The PDK used here is ASAP7 with modified .lib files: the timing, capacitance and power values were changed, while the .lef, .gds and wire RC files are unchanged. All results below are for the modified .lib, and differ from what the original PDK gives.

File: src/rtl/regfile_pkg.sv
// -----------------------------------------------------------------------------
// regfile_pkg
// Shared constants and helpers for the multi-port register file.
//   REGFILE_DATA_WIDTH / REGFILE_ADDR_WIDTH : default register width and
//                                             address width.
//   REGFILE_ZERO_ADDR                       : address of the hardwired zero
//                                             register.
//   REGFILE_MAX_WRITE                       : widest write-port count the
//                                             collision helper resolves.
//   regfile_win_port()                      : picks the winning write port
//                                             from a per-port hit vector.
// Optional feature macro used by the design: REGFILE_FWD_EN.
// -----------------------------------------------------------------------------
package regfile_pkg;

   localparam int REGFILE_DATA_WIDTH = 32;
   localparam int REGFILE_ADDR_WIDTH = 5;
   localparam int REGFILE_MAX_WRITE  = 2;
   localparam int REGFILE_WIDX       = 1;

   localparam logic [REGFILE_ADDR_WIDTH-1:0] REGFILE_ZERO_ADDR = 5'd0;

   typedef struct packed {
      logic                    valid;
      logic [REGFILE_WIDX-1:0] idx;
   } regfile_win_t;

   // Highest-indexed hitting port wins: later loop iterations override.
   function automatic regfile_win_t regfile_win_port(
      input logic [REGFILE_MAX_WRITE-1:0] hit
   );
      regfile_win_t res;
      res.valid = 1'b0;
      res.idx   = '0;
      for (int w = 0; w < REGFILE_MAX_WRITE; w++) begin
         if (hit[w]) begin
            res.valid = 1'b1;
            res.idx   = REGFILE_WIDX'(w);
         end else begin
            res.valid = res.valid;
         end
      end
      return res;
   endfunction

endpackage : regfile_pkg

File: src/rtl/regfile_read_port.sv
// -----------------------------------------------------------------------------
// regfile_read_port
// One registered read port of the register file.
//   clk, rst  : clock, asynchronous active-high reset
//   rd_addr   : read address
//   rd_en     : read enable; when low rd_data holds (decode stall)
//   regs      : current register array contents
//   wr_en/wr_addr/wr_data : this cycle's write ports (used for forwarding)
//   rd_data   : registered read data
// Macro REGFILE_FWD_EN: when defined, a same-cycle write to rd_addr is
// forwarded (write-first); otherwise the pre-write contents are returned.
// -----------------------------------------------------------------------------
module regfile_read_port
   import regfile_pkg::*;
#(
   parameter int DATA_WIDTH = REGFILE_DATA_WIDTH,
   parameter int ADDR_WIDTH = REGFILE_ADDR_WIDTH,
   parameter int NUM_WRITE  = 2,
   parameter int ZERO_REG   = 1
) (
   input  logic                                 clk,
   input  logic                                 rst,
   input  logic [ADDR_WIDTH-1:0]                rd_addr,
   input  logic                                 rd_en,
   input  logic [DATA_WIDTH-1:0]                regs [2**ADDR_WIDTH],
   input  logic [NUM_WRITE-1:0]                 wr_en,
   input  logic [NUM_WRITE-1:0][ADDR_WIDTH-1:0] wr_addr,
   input  logic [NUM_WRITE-1:0][DATA_WIDTH-1:0] wr_data,
   output logic [DATA_WIDTH-1:0]                rd_data
);

   logic [DATA_WIDTH-1:0] array_data_s;
   logic [DATA_WIDTH-1:0] fwd_data_s;
   logic [DATA_WIDTH-1:0] next_data_s;
   logic [DATA_WIDTH-1:0] rd_data_r;

   // Array read mux.
   always_comb begin
      array_data_s = regs[rd_addr];
   end

`ifdef REGFILE_FWD_EN
   // Forwarding mux: replace array data with the winning same-cycle write.
   always_comb begin : fwd_mux
      logic [REGFILE_MAX_WRITE-1:0] hit_v;
      regfile_win_t                 win_v;
      hit_v = '0;
      for (int w = 0; w < NUM_WRITE; w++) begin
         hit_v[w] = wr_en[w] && (wr_addr[w] == rd_addr);
      end
      win_v      = regfile_win_port(hit_v);
      fwd_data_s = array_data_s;
      for (int w = 0; w < NUM_WRITE; w++) begin
         if (win_v.valid && (int'(win_v.idx) == w)) begin
            fwd_data_s = wr_data[w];
         end else begin
            fwd_data_s = fwd_data_s;
         end
      end
   end
`else
   logic unused_wr_s;
   assign unused_wr_s = ^{wr_en, wr_addr, wr_data};

   // Read-first build: no forwarding path.
   always_comb begin
      fwd_data_s = array_data_s;
   end
`endif

   // Zero-register gating; also blocks forwarding of writes to address 0.
   always_comb begin
      if ((ZERO_REG == 1) && (rd_addr == ADDR_WIDTH'(REGFILE_ZERO_ADDR))) begin
         next_data_s = '0;
      end else begin
         next_data_s = fwd_data_s;
      end
   end

   // Enable-gated output register.
   always_ff @(posedge clk or posedge rst) begin
      if (rst) begin
         rd_data_r <= '0;
      end else if (rd_en) begin
         rd_data_r <= next_data_s;
      end else begin
         rd_data_r <= rd_data_r;
      end
   end

   assign rd_data = rd_data_r;

endmodule : regfile_read_port

File: src/rtl/regfile_mp.sv
// -----------------------------------------------------------------------------
// regfile_mp
// Parametrised multi-port register file for the decode stage.
//   clk, rst  : clock, asynchronous active-high reset (clears array and
//               all read outputs)
//   readReg   : per-read-port address
//   readEn    : per-read-port enable; readData holds when low
//   readData  : registered read data, 1-cycle latency
//   writeReg/writeData/write : write ports; on an address collision the
//               highest-indexed port wins
// Parameters: DATA_WIDTH, ADDR_WIDTH, NUM_READ (1..4), NUM_WRITE (1..2),
//             ZERO_REG (1: register 0 hardwired to zero).
// Macro REGFILE_FWD_EN: enables same-cycle write-to-read forwarding.
// -----------------------------------------------------------------------------
module regfile_mp
   import regfile_pkg::*;
#(
   parameter int DATA_WIDTH = REGFILE_DATA_WIDTH,
   parameter int ADDR_WIDTH = REGFILE_ADDR_WIDTH,
   parameter int NUM_READ   = 2,
   parameter int NUM_WRITE  = 2,
   parameter int ZERO_REG   = 1
) (
   input  logic                                 clk,
   input  logic                                 rst,
   input  logic [NUM_READ-1:0][ADDR_WIDTH-1:0]  readReg,
   input  logic [NUM_READ-1:0]                  readEn,
   output logic [NUM_READ-1:0][DATA_WIDTH-1:0]  readData,
   input  logic [NUM_WRITE-1:0][ADDR_WIDTH-1:0] writeReg,
   input  logic [NUM_WRITE-1:0][DATA_WIDTH-1:0] writeData,
   input  logic [NUM_WRITE-1:0]                 write
);

   localparam int DEPTH = 2**ADDR_WIDTH;

   logic [DATA_WIDTH-1:0] regs_r     [DEPTH];
   logic                  wr_valid_s [DEPTH];
   logic [DATA_WIDTH-1:0] wr_value_s [DEPTH];

   // Per-register write resolution: winning port, dropped zero-register writes.
   always_comb begin : wr_resolve
      logic [REGFILE_MAX_WRITE-1:0] hit_v;
      regfile_win_t                 win_v;
      for (int a = 0; a < DEPTH; a++) begin
         hit_v = '0;
         for (int w = 0; w < NUM_WRITE; w++) begin
            hit_v[w] = write[w] && (writeReg[w] == ADDR_WIDTH'(a));
         end
         win_v         = regfile_win_port(hit_v);
         wr_value_s[a] = writeData[0];
         for (int w = 0; w < NUM_WRITE; w++) begin
            if (win_v.valid && (int'(win_v.idx) == w)) begin
               wr_value_s[a] = writeData[w];
            end else begin
               wr_value_s[a] = wr_value_s[a];
            end
         end
         wr_valid_s[a] = win_v.valid && !((ZERO_REG == 1) && (a == 0));
      end
   end

   // Register array storage.
   always_ff @(posedge clk or posedge rst) begin
      if (rst) begin
         for (int a = 0; a < DEPTH; a++) begin
            regs_r[a] <= '0;
         end
      end else begin
         for (int a = 0; a < DEPTH; a++) begin
            if (wr_valid_s[a]) begin
               regs_r[a] <= wr_value_s[a];
            end else begin
               regs_r[a] <= regs_r[a];
            end
         end
      end
   end

   for (genvar r = 0; r < NUM_READ; r++) begin : g_rd
      regfile_read_port #(
         .DATA_WIDTH (DATA_WIDTH),
         .ADDR_WIDTH (ADDR_WIDTH),
         .NUM_WRITE  (NUM_WRITE),
         .ZERO_REG   (ZERO_REG)
      ) u_read_port (
         .clk     (clk),
         .rst     (rst),
         .rd_addr (readReg[r]),
         .rd_en   (readEn[r]),
         .regs    (regs_r),
         .wr_en   (write),
         .wr_addr (writeReg),
         .wr_data (writeData),
         .rd_data (readData[r])
      );
   end

endmodule : regfile_mp

File: config.mk
export PLATFORM = asap7
export DESIGN_NAME = regfile_mp
export DESIGN_NICKNAME = d
export VERILOG_FILES = /design/src/rtl/regfile_pkg.sv /design/src/rtl/regfile_read_port.sv /design/src/rtl/regfile_mp.sv
export SDC_FILE = /design/constraint.sdc
export NUM_CORES = 2
export LEC_CHECK = 0
export ABC_AREA = 1
export BUFFER_PORTS_ARGS = -buffer_cell BUFx3_ASAP7_75t_R
export CAP_MARGIN = 20
export CORE_UTILIZATION = 55
export CORNER = WC
export CTS_CLUSTER_DIAMETER = 15
export DETAILED_ROUTE_END_ITERATION = 10
export GPL_ROUTABILITY_DRIVEN = 0
export HOLD_SLACK_MARGIN = 3.0
export PLACE_DENSITY = 0.73
export SYNTH_ARGS = -nofsm -noshare
export SYNTH_HDL_FRONTEND = slang
export SYNTH_HIERARCHICAL = 1
export SYNTH_MINIMUM_KEEP_SIZE = 0
export SYNTH_SLANG_ARGS = --single-unit
export WC_NLDM_LIB_FILES = /design/modified/asap7sc7p5t_AO_RVT_SS_nldm_211120.lib /design/modified/asap7sc7p5t_INVBUF_RVT_SS_nldm_220122.lib /design/modified/asap7sc7p5t_OA_RVT_SS_nldm_211120.lib /design/modified/asap7sc7p5t_SIMPLE_RVT_SS_nldm_211120.lib /design/modified/asap7sc7p5t_SEQ_RVT_SS_nldm_220123.lib
File: constraint.sdc
# times in ps, capacitances in fF
create_clock -name clk -period 6520 [get_ports clk]
set_input_delay 652 -clock clk [delete_from_list [all_inputs] [get_ports clk]]
set_output_delay 652 -clock clk [all_outputs]
set_load 0.5 [all_outputs]
File: asap7_excerpts/config.mk
# Excerpt of asap7/config.mk
# A value set with ?= is a default, which the design's own settings replace.
export DONT_USE_CELLS          = *x1p*_ASAP7* *xp*_ASAP7*
export DONT_USE_CELLS          += SDF* ICG*
export MIN_ROUTING_LAYER       ?= M2
export MIN_CLK_ROUTING_LAYER   ?= M4
export MAX_ROUTING_LAYER       ?= M7
File: asap7_excerpts/tech.lef
# Excerpt of asap7/lef/asap7_tech_1x_201209.lef
LAYER M2
  TYPE ROUTING ;
  DIRECTION HORIZONTAL ;
  WIDTH 0.018 ;
  PITCH 0.045 0.036 ;
END M2
LAYER M3
  TYPE ROUTING ;
  DIRECTION VERTICAL ;
  PITCH 0.036 ;
  WIDTH 0.018 ;
END M3
LAYER M4
  TYPE ROUTING ;
  DIRECTION HORIZONTAL ;
  PITCH 0.048 ;
  WIDTH 0.024 ;
END M4
LAYER M5
  TYPE ROUTING ;
  DIRECTION VERTICAL ;
  PITCH 0.048 ;
  WIDTH 0.024 ;
END M5
LAYER M6
  TYPE ROUTING ;
  DIRECTION HORIZONTAL ;
  PITCH 0.064 ;
  WIDTH 0.032 ;
END M6
LAYER M7
  TYPE ROUTING ;
  DIRECTION VERTICAL ;
  PITCH 0.064 ;
  WIDTH 0.032 ;
  TYPE ROUTING ;
  DIRECTION VERTICAL ;
END M7
# Excerpt of asap7/lef/asap7sc7p5t_28_R_1x_220121a.lef
SITE asap7sc7p5t
  CLASS CORE ;
  SIZE 0.054 BY 0.270 ;
END asap7sc7p5t
File: asap7_excerpts/setRC.tcl
# Excerpt of asap7/setRC.tcl
# Resistance in kohm and capacitance in fF, per um of wire. Final timing uses extracted values instead.
set_layer_rc -layer M2 -resistance 4.62311E-02 -capacitance 1.84542E-01
set_layer_rc -layer M3 -resistance 3.63251E-02 -capacitance 1.53955E-01
set_layer_rc -layer M4 -resistance 2.03083E-02 -capacitance 1.89434E-01
set_layer_rc -layer M5 -resistance 1.93005E-02 -capacitance 1.71593E-01
set_layer_rc -layer M6 -resistance 1.18619E-02 -capacitance 1.76146E-01
set_layer_rc -layer M7 -resistance 1.25311E-02 -capacitance 1.47030E-01
set_wire_rc -signal -resistance 3.23151E-02 -capacitance 1.73323E-01
set_wire_rc -clock -resistance 5.13971E-02 -capacitance 1.44549E-01
File: asap7_excerpts/modified/cells.lib
/* modified .lib: these are not the original PDK's values */
/* An excerpt, not the whole library; the values are the modified ones that the flow read. It holds,
   for a selection of cell families, the type with the most instances after synthesis. Some cells of
   the worst setup path after layout are included. Some of that path's arcs have their delay table,
   with only the index points near the path's slews and loads. Further tables are examples, with
   their first few index points only. All files have the units and conditions of the first.
   Everything else is left out. */
/* /design/modified/asap7sc7p5t_AO_RVT_SS_nldm_211120.lib (modified) */
library (asap7sc7p5t_AO_RVT_SS_nldm_211120) {
  delay_model : table_lookup;
  capacitive_load_unit (1,ff);
  leakage_power_unit : "1pW";
  time_unit : "1ps";
  voltage_unit : "1V";
  input_threshold_pct_fall : 50;
  input_threshold_pct_rise : 50;
  nom_voltage : 0.63;
  output_threshold_pct_fall : 50;
  output_threshold_pct_rise : 50;
  slew_lower_threshold_pct_fall : 10;
  slew_lower_threshold_pct_rise : 10;
  slew_upper_threshold_pct_fall : 90;
  slew_upper_threshold_pct_rise : 90;
  lu_table_template (delay_template_7x7_x1) {
    variable_1 : input_net_transition;
    variable_2 : total_output_net_capacitance;
  }
  cell (AOI21x1_ASAP7_75t_R) {
    area : 0.11664;
    leakage_power () {
      value : 1736.42;
    }
    pin (Y) {
      direction : output;
      function : "(!A1 * !B) + (!A2 * !B)";
      max_capacitance : 23.04;
      timing () {
        related_pin : "A1";
        timing_sense : negative_unate;
        timing_type : combinational;
        cell_rise (delay_template_7x7_x1) {
          index_1 ("5, 10, 20");
          index_2 ("0.36, 0.72");
          values ( \
            "12.0445, 14.5027", \
            "13.2334, 15.7095", \
            "15.4834, 18.0804" \
          );
        }
      }
    }
    pin (A1) {
      direction : input;
      capacitance : 1.34858;
    }
    pin (A2) {
      direction : input;
      capacitance : 1.15981;
    }
    pin (B) {
      direction : input;
      capacitance : 1.39692;
    }
  }
}
/* /design/modified/asap7sc7p5t_INVBUF_RVT_SS_nldm_220122.lib (modified) */
library (asap7sc7p5t_INVBUF_RVT_SS_nldm_211120) {
  lu_table_template (delay_template_7x7_x1) {
    variable_1 : input_net_transition;
    variable_2 : total_output_net_capacitance;
  }
  power_lut_template (power_template_7x7_x1) {
    variable_1 : input_transition_time;
    variable_2 : total_output_net_capacitance;
  }
  cell (BUFx10_ASAP7_75t_R) {
    area : 0.20412;
    pin (Y) {
      direction : output;
      function : "A";
      max_capacitance : 368.64;
      timing () {
        related_pin : "A";
        timing_sense : positive_unate;
        timing_type : combinational;
        cell_rise (delay_template_7x7_x1) {
          index_1 ("80, 160, 320");
          index_2 ("46.08, 92.16");
          values ( \
            "126.211, 173.361", \
            "152.949, 200.283", \
            "190.242, 237.249" \
          );
        }
      }
    }
    pin (A) {
      direction : input;
      capacitance : 1.21344;
    }
  }
  cell (BUFx2_ASAP7_75t_R) {
    area : 0.0729;
    leakage_power () {
      value : 2621.4;
    }
    pin (Y) {
      direction : output;
      function : "A";
      max_capacitance : 92.16;
    }
    pin (A) {
      direction : input;
      capacitance : 0.54702;
    }
  }
  cell (BUFx5_ASAP7_75t_R) {
    area : 0.11664;
    pin (Y) {
      direction : output;
      function : "A";
      max_capacitance : 184.32;
      timing () {
        related_pin : "A";
        timing_sense : positive_unate;
        timing_type : combinational;
        cell_rise (delay_template_7x7_x1) {
          index_1 ("80, 160, 320");
          index_2 ("23.04, 46.08, 92.16");
          values ( \
            "127.407, 173.749, 265.831", \
            "154.76, 201.209, 293.522", \
            "192.95, 239.504, 331.483" \
          );
        }
      }
    }
    pin (A) {
      direction : input;
      capacitance : 0.634515;
    }
  }
  cell (INVx1_ASAP7_75t_R) {
    area : 0.04374;
    leakage_power () {
      value : 905.162;
    }
    pin (Y) {
      direction : output;
      function : "!A";
      max_capacitance : 46.08;
      timing () {
        related_pin : "A";
        timing_sense : negative_unate;
        timing_type : combinational;
        cell_rise (delay_template_7x7_x1) {
          index_1 ("5, 10");
          index_2 ("0.72, 1.44");
          values ( \
            "9.14115, 13.4534", \
            "10.7691, 15.1111" \
          );
        }
      }
      internal_power () {
        related_pin : "A";
        rise_power (power_template_7x7_x1) {
          index_1 ("5, 10, 20");
          index_2 ("0.72, 1.44, 2.88");
          values ( \
            "0.120807, 0.122672, 0.123997", \
            "0.117353, 0.120012, 0.121574", \
            "0.113396, 0.115234, 0.117193" \
          );
        }
      }
    }
    pin (A) {
      direction : input;
      capacitance : 0.723457;
    }
  }
}
/* /design/modified/asap7sc7p5t_OA_RVT_SS_nldm_211120.lib (modified) */
library (asap7sc7p5t_OA_RVT_SS_nldm_211120) {
  lu_table_template (delay_template_7x7_x1) {
    variable_1 : input_net_transition;
    variable_2 : total_output_net_capacitance;
  }
  cell (OAI21x1_ASAP7_75t_R) {
    area : 0.11664;
    leakage_power () {
      value : 2329.24;
    }
    pin (Y) {
      direction : output;
      function : "(!A1 * !A2) + (!B)";
      max_capacitance : 46.08;
      timing () {
        related_pin : "A1";
        timing_sense : negative_unate;
        timing_type : combinational;
        cell_rise (delay_template_7x7_x1) {
          index_1 ("5, 10, 20");
          index_2 ("0.72, 1.44");
          values ( \
            "19.1924, 25.1311", \
            "20.9841, 26.8947", \
            "24.8265, 30.7519" \
          );
        }
      }
    }
    pin (A1) {
      direction : input;
      capacitance : 1.05909;
    }
    pin (A2) {
      direction : input;
      capacitance : 0.900598;
    }
    pin (B) {
      direction : input;
      capacitance : 1.20259;
    }
  }
}
/* /design/modified/asap7sc7p5t_SIMPLE_RVT_SS_nldm_211120.lib (modified) */
library (asap7sc7p5t_SIMPLE_RVT_SS_nldm_211120) {
  lu_table_template (delay_template_7x7_x1) {
    variable_1 : input_net_transition;
    variable_2 : total_output_net_capacitance;
  }
  power_lut_template (power_template_7x7_x1) {
    variable_1 : input_transition_time;
    variable_2 : total_output_net_capacitance;
  }
  cell (AND3x1_ASAP7_75t_R) {
    area : 0.08748;
    leakage_power () {
      value : 2005.37;
    }
    pin (Y) {
      direction : output;
      function : "(A * B * C)";
      max_capacitance : 46.08;
      timing () {
        related_pin : "A";
        timing_sense : positive_unate;
        timing_type : combinational;
        cell_rise (delay_template_7x7_x1) {
          index_1 ("5, 10, 20");
          index_2 ("0.72, 1.44");
          values ( \
            "49.839, 58.9055", \
            "51.7203, 60.7333", \
            "56.0326, 65.0721" \
          );
        }
      }
    }
    pin (A) {
      direction : input;
      capacitance : 0.548668;
    }
    pin (B) {
      direction : input;
      capacitance : 0.511133;
    }
    pin (C) {
      direction : input;
      capacitance : 0.510343;
    }
  }
  cell (NAND2x1_ASAP7_75t_R) {
    area : 0.08748;
    pin (Y) {
      direction : output;
      function : "(!A) + (!B)";
      max_capacitance : 46.08;
      timing () {
        related_pin : "A";
        timing_sense : negative_unate;
        timing_type : combinational;
        cell_fall (delay_template_7x7_x1) {
          index_1 ("10, 20, 40, 80");
          index_2 ("1.44, 2.88");
          values ( \
            "13.1224, 18.59", \
            "15.5714, 21.0756", \
            "19.2894, 25.55", \
            "24.7215, 32.4057" \
          );
        }
      }
    }
    pin (A) {
      direction : input;
      capacitance : 1.04514;
    }
    pin (B) {
      direction : input;
      capacitance : 1.04462;
    }
  }
  cell (NAND3x1_ASAP7_75t_R) {
    area : 0.16038;
    leakage_power () {
      value : 1075.65;
    }
    pin (Y) {
      direction : output;
      function : "(!A) + (!B) + (!C)";
      max_capacitance : 46.08;
      timing () {
        related_pin : "A";
        timing_sense : negative_unate;
        timing_type : combinational;
        cell_fall (delay_template_7x7_x1) {
          index_1 ("20, 40, 80");
          index_2 ("0.72, 1.44, 2.88");
          values ( \
            "12.2138, 15.2209, 20.5881", \
            "15.3909, 19.4596, 26.0728", \
            "19.0738, 24.7278, 33.6695" \
          );
        }
      }
      timing () {
        related_pin : "B";
        timing_sense : negative_unate;
        timing_type : combinational;
        cell_rise (delay_template_7x7_x1) {
          index_1 ("20, 40");
          index_2 ("1.44, 2.88, 5.76");
          values ( \
            "23.8102, 32.066, 48.124", \
            "30.1333, 38.2491, 54.3489" \
          );
        }
        cell_fall (delay_template_7x7_x1) {
          index_1 ("40, 80");
          index_2 ("0.72, 1.44, 2.88");
          values ( \
            "16.842, 20.2768, 26.3615", \
            "20.8461, 25.3786, 32.9571" \
          );
        }
      }
      internal_power () {
        related_pin : "C";
        rise_power (power_template_7x7_x1) {
          index_1 ("5, 10");
          index_2 ("0.72, 1.44, 2.88");
          values ( \
            "0.702886, 0.703548, 0.704072", \
            "0.696572, 0.697126, 0.698447" \
          );
        }
      }
    }
    pin (A) {
      direction : input;
      capacitance : 1.36199;
    }
    pin (B) {
      direction : input;
      capacitance : 1.32335;
    }
    pin (C) {
      direction : input;
      capacitance : 1.26479;
    }
  }
  cell (NOR2x1_ASAP7_75t_R) {
    area : 0.08748;
    leakage_power () {
      value : 1609.51;
    }
    pin (Y) {
      direction : output;
      function : "(!A * !B)";
      max_capacitance : 46.08;
      timing () {
        related_pin : "A";
        timing_sense : negative_unate;
        timing_type : combinational;
        cell_rise (delay_template_7x7_x1) {
          index_1 ("5, 10, 20");
          index_2 ("0.72, 1.44, 2.88");
          values ( \
            "14.363, 19.1526, 28.6273", \
            "16.0441, 20.8692, 30.3828", \
            "18.9543, 23.8155, 33.3869" \
          );
        }
      }
    }
    pin (A) {
      direction : input;
      capacitance : 1.05303;
    }
    pin (B) {
      direction : input;
      capacitance : 1.07033;
    }
  }
  cell (OR2x2_ASAP7_75t_R) {
    area : 0.08748;
    leakage_power () {
      value : 1949.85;
    }
    pin (Y) {
      direction : output;
      function : "(A) + (B)";
      max_capacitance : 92.16;
      timing () {
        related_pin : "A";
        timing_sense : positive_unate;
        timing_type : combinational;
        cell_rise (delay_template_7x7_x1) {
          index_1 ("80, 160, 320");
          index_2 ("1.44, 2.88");
          values ( \
            "59.6236, 66.0655", \
            "78.4499, 85.3267", \
            "104.647, 112.376" \
          );
        }
      }
    }
    pin (A) {
      direction : input;
      capacitance : 0.666978;
    }
    pin (B) {
      direction : input;
      capacitance : 0.686418;
    }
  }
  cell (TIEHIx1_ASAP7_75t_R) {
    area : 0.04374;
    leakage_power () {
      value : 1.28651;
    }
    pin (H) {
      direction : output;
      function : "1";
    }
  }
}
/* /design/modified/asap7sc7p5t_SEQ_RVT_SS_nldm_220123.lib (modified) */
library (asap7sc7p5t_SEQ_RVT_SS_nldm_220123) {
  lu_table_template (delay_template_7x7) {
    variable_1 : input_net_transition;
    variable_2 : total_output_net_capacitance;
  }
  power_lut_template (passive_power_template_7x1) {
    variable_1 : input_transition_time;
  }
  cell (DFFASRHQNx1_ASAP7_75t_R) {
    area : 0.37908;
    leakage_power () {
      value : 6286.89;
    }
    pin (QN) {
      direction : output;
      function : "IQN";
      max_capacitance : 46.08;
      timing () {
        related_pin : "CLK";
        timing_sense : non_unate;
        timing_type : rising_edge;
        cell_rise (delay_template_7x7) {
          index_1 ("5, 10, 20");
          index_2 ("0.72, 1.44, 2.88");
          values ( \
            "71.6405, 79.3648, 92.1732", \
            "73.3904, 81.1287, 93.9333", \
            "76.9228, 84.6685, 97.4748" \
          );
        }
      }
    }
    pin (CLK) {
      direction : input;
      capacitance : 0.433982;
      internal_power () {
        when : "(!D * !RESETN * !SETN * !QN)";
        rise_power (passive_power_template_7x1) {
          index_1 ("5, 10");
          values ( \
            "0.392696, 0.389788" \
          );
        }
      }
    }
    pin (D) {
      direction : input;
      capacitance : 0.527811;
    }
    pin (RESETN) {
      direction : input;
      capacitance : 0.704025;
    }
    pin (SETN) {
      direction : input;
      capacitance : 1.02641;
    }
    ff (IQN,IQNN) {
      clear : "!SETN";
      clocked_on : "CLK";
      next_state : "!D";
      preset : "!RESETN";
    }
  }
}
(results with the modified .lib)
The excerpt's cells in the synthesized netlist

Instances and area:

| cell             | count | area of all instances (um^2) |
|---|---|---|
| NAND3x1          | 3736  | 599.180 |
| NAND2x1          | 3294  | 288.159 |
| INVx1            | 1988  | 86.955 |
| DFFASRHQNx1      | 1056  | 400.308 |
| BUFx2            | 590   | 43.011 |
| AOI21x1          | 549   | 64.035 |
| OR2x2            | 496   | 43.390 |
| OAI21x1          | 160   | 18.662 |
| NOR2x1           | 91    | 7.961 |
| BUFx5            | 22    | 2.566 |
| TIEHIx1          | 3     | 0.131 |
| AND3x1           | 1     | 0.087 |
| other types (19) | 972   | 114.788 |
| total            | 12958 | 1669.235 |

Cell delays on the worst setup path of the routed design

Loads are pin plus wire capacitance. Wire resistance can move a delay away from a plain table lookup.

Path kind: input -> register
Input arrival: 652.0 ps

Arcs:

| cell    | arc    | edges        | wire delay to the input (ps) | input transition (ps) | output load (fF) | arc delay (ps) | arrival at the output (ps) |
|---|---|---|---|---|---|---|---|
| BUFx12  | A -> Y | rise -> rise | 0.1                          | 0.3                   | 57.21            | 67.2           | 719.3 |
| BUFx5   | A -> Y | rise -> rise | 31.2                         | 168.9                 | 33.52            | 172.5          | 923.0 |
| BUFx5   | A -> Y | rise -> rise | 14.7                         | 181.0                 | 45.42            | 198.2          | 1135.9 |
| BUFx10  | A -> Y | rise -> rise | 7.5                          | 233.7                 | 85.30            | 186.2          | 1329.7 |
| BUFx5   | A -> Y | rise -> rise | 52.5                         | 282.1                 | 48.09            | 221.1          | 1603.3 |
| OR2x2   | A -> Y | rise -> rise | 30.3                         | 266.3                 | 1.06             | 93.9           | 1727.4 |
| NAND2x1 | A -> Y | rise -> fall | 0.0                          | 28.2                  | 1.45             | 17.1           | 1744.5 |
| NAND3x1 | B -> Y | fall -> rise | 0.1                          | 25.9                  | 1.47             | 25.8           | 1770.5 |
| NAND3x1 | A -> Y | rise -> fall | 0.1                          | 67.4                  | 2.29             | 27.7           | 1798.3 |
| NAND3x1 | A -> Y | fall -> rise | 0.6                          | 45.7                  | 1.41             | 28.0           | 1826.9 |
| NAND3x1 | B -> Y | rise -> fall | 0.1                          | 66.4                  | 1.16             | 22.0           | 1849.0 |
| NAND2x1 | B -> Y | fall -> rise | 0.1                          | 29.3                  | 0.62             | 16.6           | 1865.7 |

Arrival time: 1865.8 ps
Data required time: 6708.1 ps
Slack: 4842.3 ps

(results with the modified .lib)
==> results.py <==
metrics = {
    "timing": {
        "min_period_ps": 1678,
        "fin_setup_tns_ps": 0,
        "max_slew_margin_pct": -4.06,
        "rsz0062_at_grt": "no",
        "worst_slack_ps": 4842,
        "hold_viol_final": 0,
        "setup_viol": 0,
        "worst_pin_slew_ps": 333,
        "finClkSkew_ps": 22.1,
        "drv_slew": 54,
        "min_period_over_period_pct": 25.7,
        "max_freq_mhz": 596,
    },
    "grt": {
        "grt.total_usage_pct": 16.5,
        "grt_pass1_vias": 98800,
        "grt_overflow": 0,
        "grt_max_degree": 102,
        "grt_pass1_wl_um": 65400,
    },
    "hold_path": {
        "min_path_cells": 3,
        "hold_start": "g_rd[1].u_read_port/rd_data[11]$_DFFE_PP0P_",
        "hold_class": "register to register",
        "hold_end": "g_rd[1].u_read_port/rd_data[11]$_DFFE_PP0P_",
    },
    "power_and_ir_drop": {
        "leakage_nw": 15100,
        "ir_worst_vdd_mv": 0.311,
        "power_density_nw_per_um2": 519,
        "p_comb_share_pct": 40.1,
        "p_clk_share_pct": 22.4,
        "swShare_pct": 29.6,
        "p_sw_mw": 0.265,
        "p_int_mw": 0.616,
        "seq_power_share_pct": 37.4,
    },
    "routing": {
        "routedWlPerCell_um": 3.25,
        "firstDrtPassIters": 7,
        "postRouteAntennaNets": 0,
        "wl_um": 46400,
        "drc": 0,
        "dr_total_vias": 119000,
        "dr.first_iter.drc_count": 2425,
        "via_per_inst": 8.34,
    },
    "die": {
        "rows": 203,
        "die_area_um2": 3260,
        "core-area_um2": 3020,
        "io_pins": 154,
        "dieHeight_um": 57.1,
        "start_util_pct": 55.3,
        "die_w_um": 57.1,
    },
    "status": {
        "failed_checks": "slew limit",
        "status": "finished, violations left",
    },
    "worst_setup_path": {
        "crit_buf_inv": 5,
        "reg2reg_depth": 9,
        "path_max_fanout": 70,
        "crit_slowest_cell": "BUFx5",
        "r2r-start": "regs_r[834]$_DFFE_PP0P_",
        "critPathTopFamily": "buffers and inverters",
        "worst-endpoint-required_ps": 6708,
        "crit_type": "primary input to register",
        "reg2reg_slack_ps": 6105,
        "max_stage_delay_ps": 221,
        "worst_path_most_repeated_cell": "NAND3x1",
        "cp_cell_sequence": "BUFx12, BUFx5, BUFx5, BUFx10, BUFx5, OR2x2, NAND2x1, NAND3x1, NAND3x1, NAND3x1, NAND3x1, NAND2x1",
        "r2r_end": "g_rd[1].u_read_port/rd_data[2]$_DFFE_PP0P_",
        "arrival_ps": 1866,
        "worst_setup_path_start_kind": "primary input",
        "critPathCaptureType": "register",
    },
    "logic_synthesis": {
        "yosysSeqAreaShare_pct": 24.0,
        "synth_area_um2": 1670,
        "syn_inst": 13000,
        "avgSynthCellArea_um2": 0.129,
        "yosys_warnings": 34,
        "synth_cell_types": 31,
        "synth-seq-cells": 1056,
    },
    "clocking": {
        "cts_resized": 0,
        "clock-sinks": 1056,
        "cts.htree.levels": 3,
        "clk_pin_slew_ps": 34,
        "cts-buffers-inserted": 66,
        "clock_latency_ps": 238,
        "cts_setup_buffers": 0,
        "clockBufferDepth": 3,
        "hold_buffers": 0,
        "root_buffer": "BUFx16f",
        "cts_tree": "done",
    },
    "finish": {
        "area_growth_pct": 3.33,
        "layout_commonest_cell": "NAND3x1",
        "drive_gt1_share_pct": 11.1,
        "seq_area_um2": 400,
        "final_cell_mix": "NAND3x1, NAND2x1, INVx1",
        "antennaDiodeCount": 0,
        "fin_nets": 13700,
        "nFillCells": 15800,
        "multi_input_area_um2": 1070,
    },
    "place": {
        "portBuffers": 153,
        "place_ws_ps": 4686,
        "post-dp-hpwl_um": 32900,
    },
    "job": {
        "drv_cap": 0,
    },
}
-- cells by family after synthesis --
family	Yosys count	synth area share, %
AOI/OAI and AO/OA	994	6.68
DFF	1056	24.0
buffers and inverters	3164	11.8
and+or+nand+nor	7740	57.6
other	4	0.0105
-- flip-flops by register name, summed over array words and instances (netlist names) --
| register | flops |
|---|---|
| regs_r | 992 |
| g_rd.u_read_port/rd_data | 64 |
-- per-layer routing --
metal  vias to the layer above  track usage [%]  wire length, um
M3                       10100             35.1            23500
M5                           8             2.06              914
M2                       67400             38.8            15100
M4                         609             4.02             6760
M1                       40700                -                -
M7                           -                0                0
M6                           0                0                5
-- tightest hold or removal path, stage by stage (launching register included) --
cell and delay, ps:
DFFASRHQNx1 79, INVx1 16, NAND2x1 15, NAND2x1 11
-- power groups by stage --
stage	registers [mW]	clock network, mW	logic [mW]
6_report	0.335	0.201	0.360
3_5_place_dp	0.342	0	0.355
2_1_floorplan	0.351	0	0.325
5_1_grt	0.337	0.206	0.370
4_1_cts	0.335	0.200	0.356
3_3_place_gp	0.342	0	0.353
-- Yosys cell counts (all sizes together) --
| master | number | area [um2] |
|---|---|---|
| AOI21 | 549 | 64.0 |
| OR4 | 1 | 0.102 |
| NAND2 | 3329 | 293 |
| INV | 2042 | 90.7 |
| OA21 | 132 | 13.5 |
| NOR3 | 16 | 2.57 |
| OA211 | 10 | 1.17 |
| OAI21 | 160 | 18.7 |
| NAND3 | 3772 | 610 |
| OR2 | 496 | 43.4 |
| AND3 | 1 | 0.0875 |
| BUF | 1122 | 106 |
| DFFASRHQN | 1056 | 400 |
| AO21 | 115 | 10.1 |
| AOI22 | 28 | 4.08 |
| TIELO | 1 | 0.0437 |
| OR3 | 22 | 1.92 |
| NOR2 | 103 | 9.71 |
| TIEHI | 3 | 0.131 |
-- layout make-up --
type / count / share of cell area [%]
clock buffer: 90 / 1.95
tap: 611 / 1.03
timing repair buffer: 569 / 3.32
sequential: 1056 / 23.2
multi-input combinational: 8734 / 62.2
tie: 1120 / 2.84
clock inverter: 30 / 0.150
inverter: 2042 / 5.33
-- stage by stage --
stage	power, mW	std cells	hold slack [ps]	util, %	instance area (um2)
after floorplan	0.676	14100	91.9	-	1720
after global placement	0.695	14100	94.1	56.0	1690
after detailed placement	0.697	14100	94.1	56.0	1690
after CTS	0.892	14300	94.2	57.2	1720
after global routing	0.912	14300	97.1	57.2	1720
final	0.896	14300	94.6	57.2	1720
-- how the worst max path moves through the flow --
stage                     from                                           to  cells after the start
floorplan                  rst                        regs_r[0]$_DFFE_PP0P_                      1
global route        readReg[5]   g_rd[1].u_read_port/rd_data[8]$_DFFE_PP0P_                     12
global placement    readReg[5]  g_rd[1].u_read_port/rd_data[11]$_DFFE_PP0P_                     12
finish              readReg[5]   g_rd[1].u_read_port/rd_data[8]$_DFFE_PP0P_                     12
detailed placement  readReg[5]  g_rd[1].u_read_port/rd_data[13]$_DFFE_PP0P_                     12
CTS                 readReg[5]  g_rd[1].u_read_port/rd_data[13]$_DFFE_PP0P_                     12
Note: power is estimated with default switching activity, not from simulation.
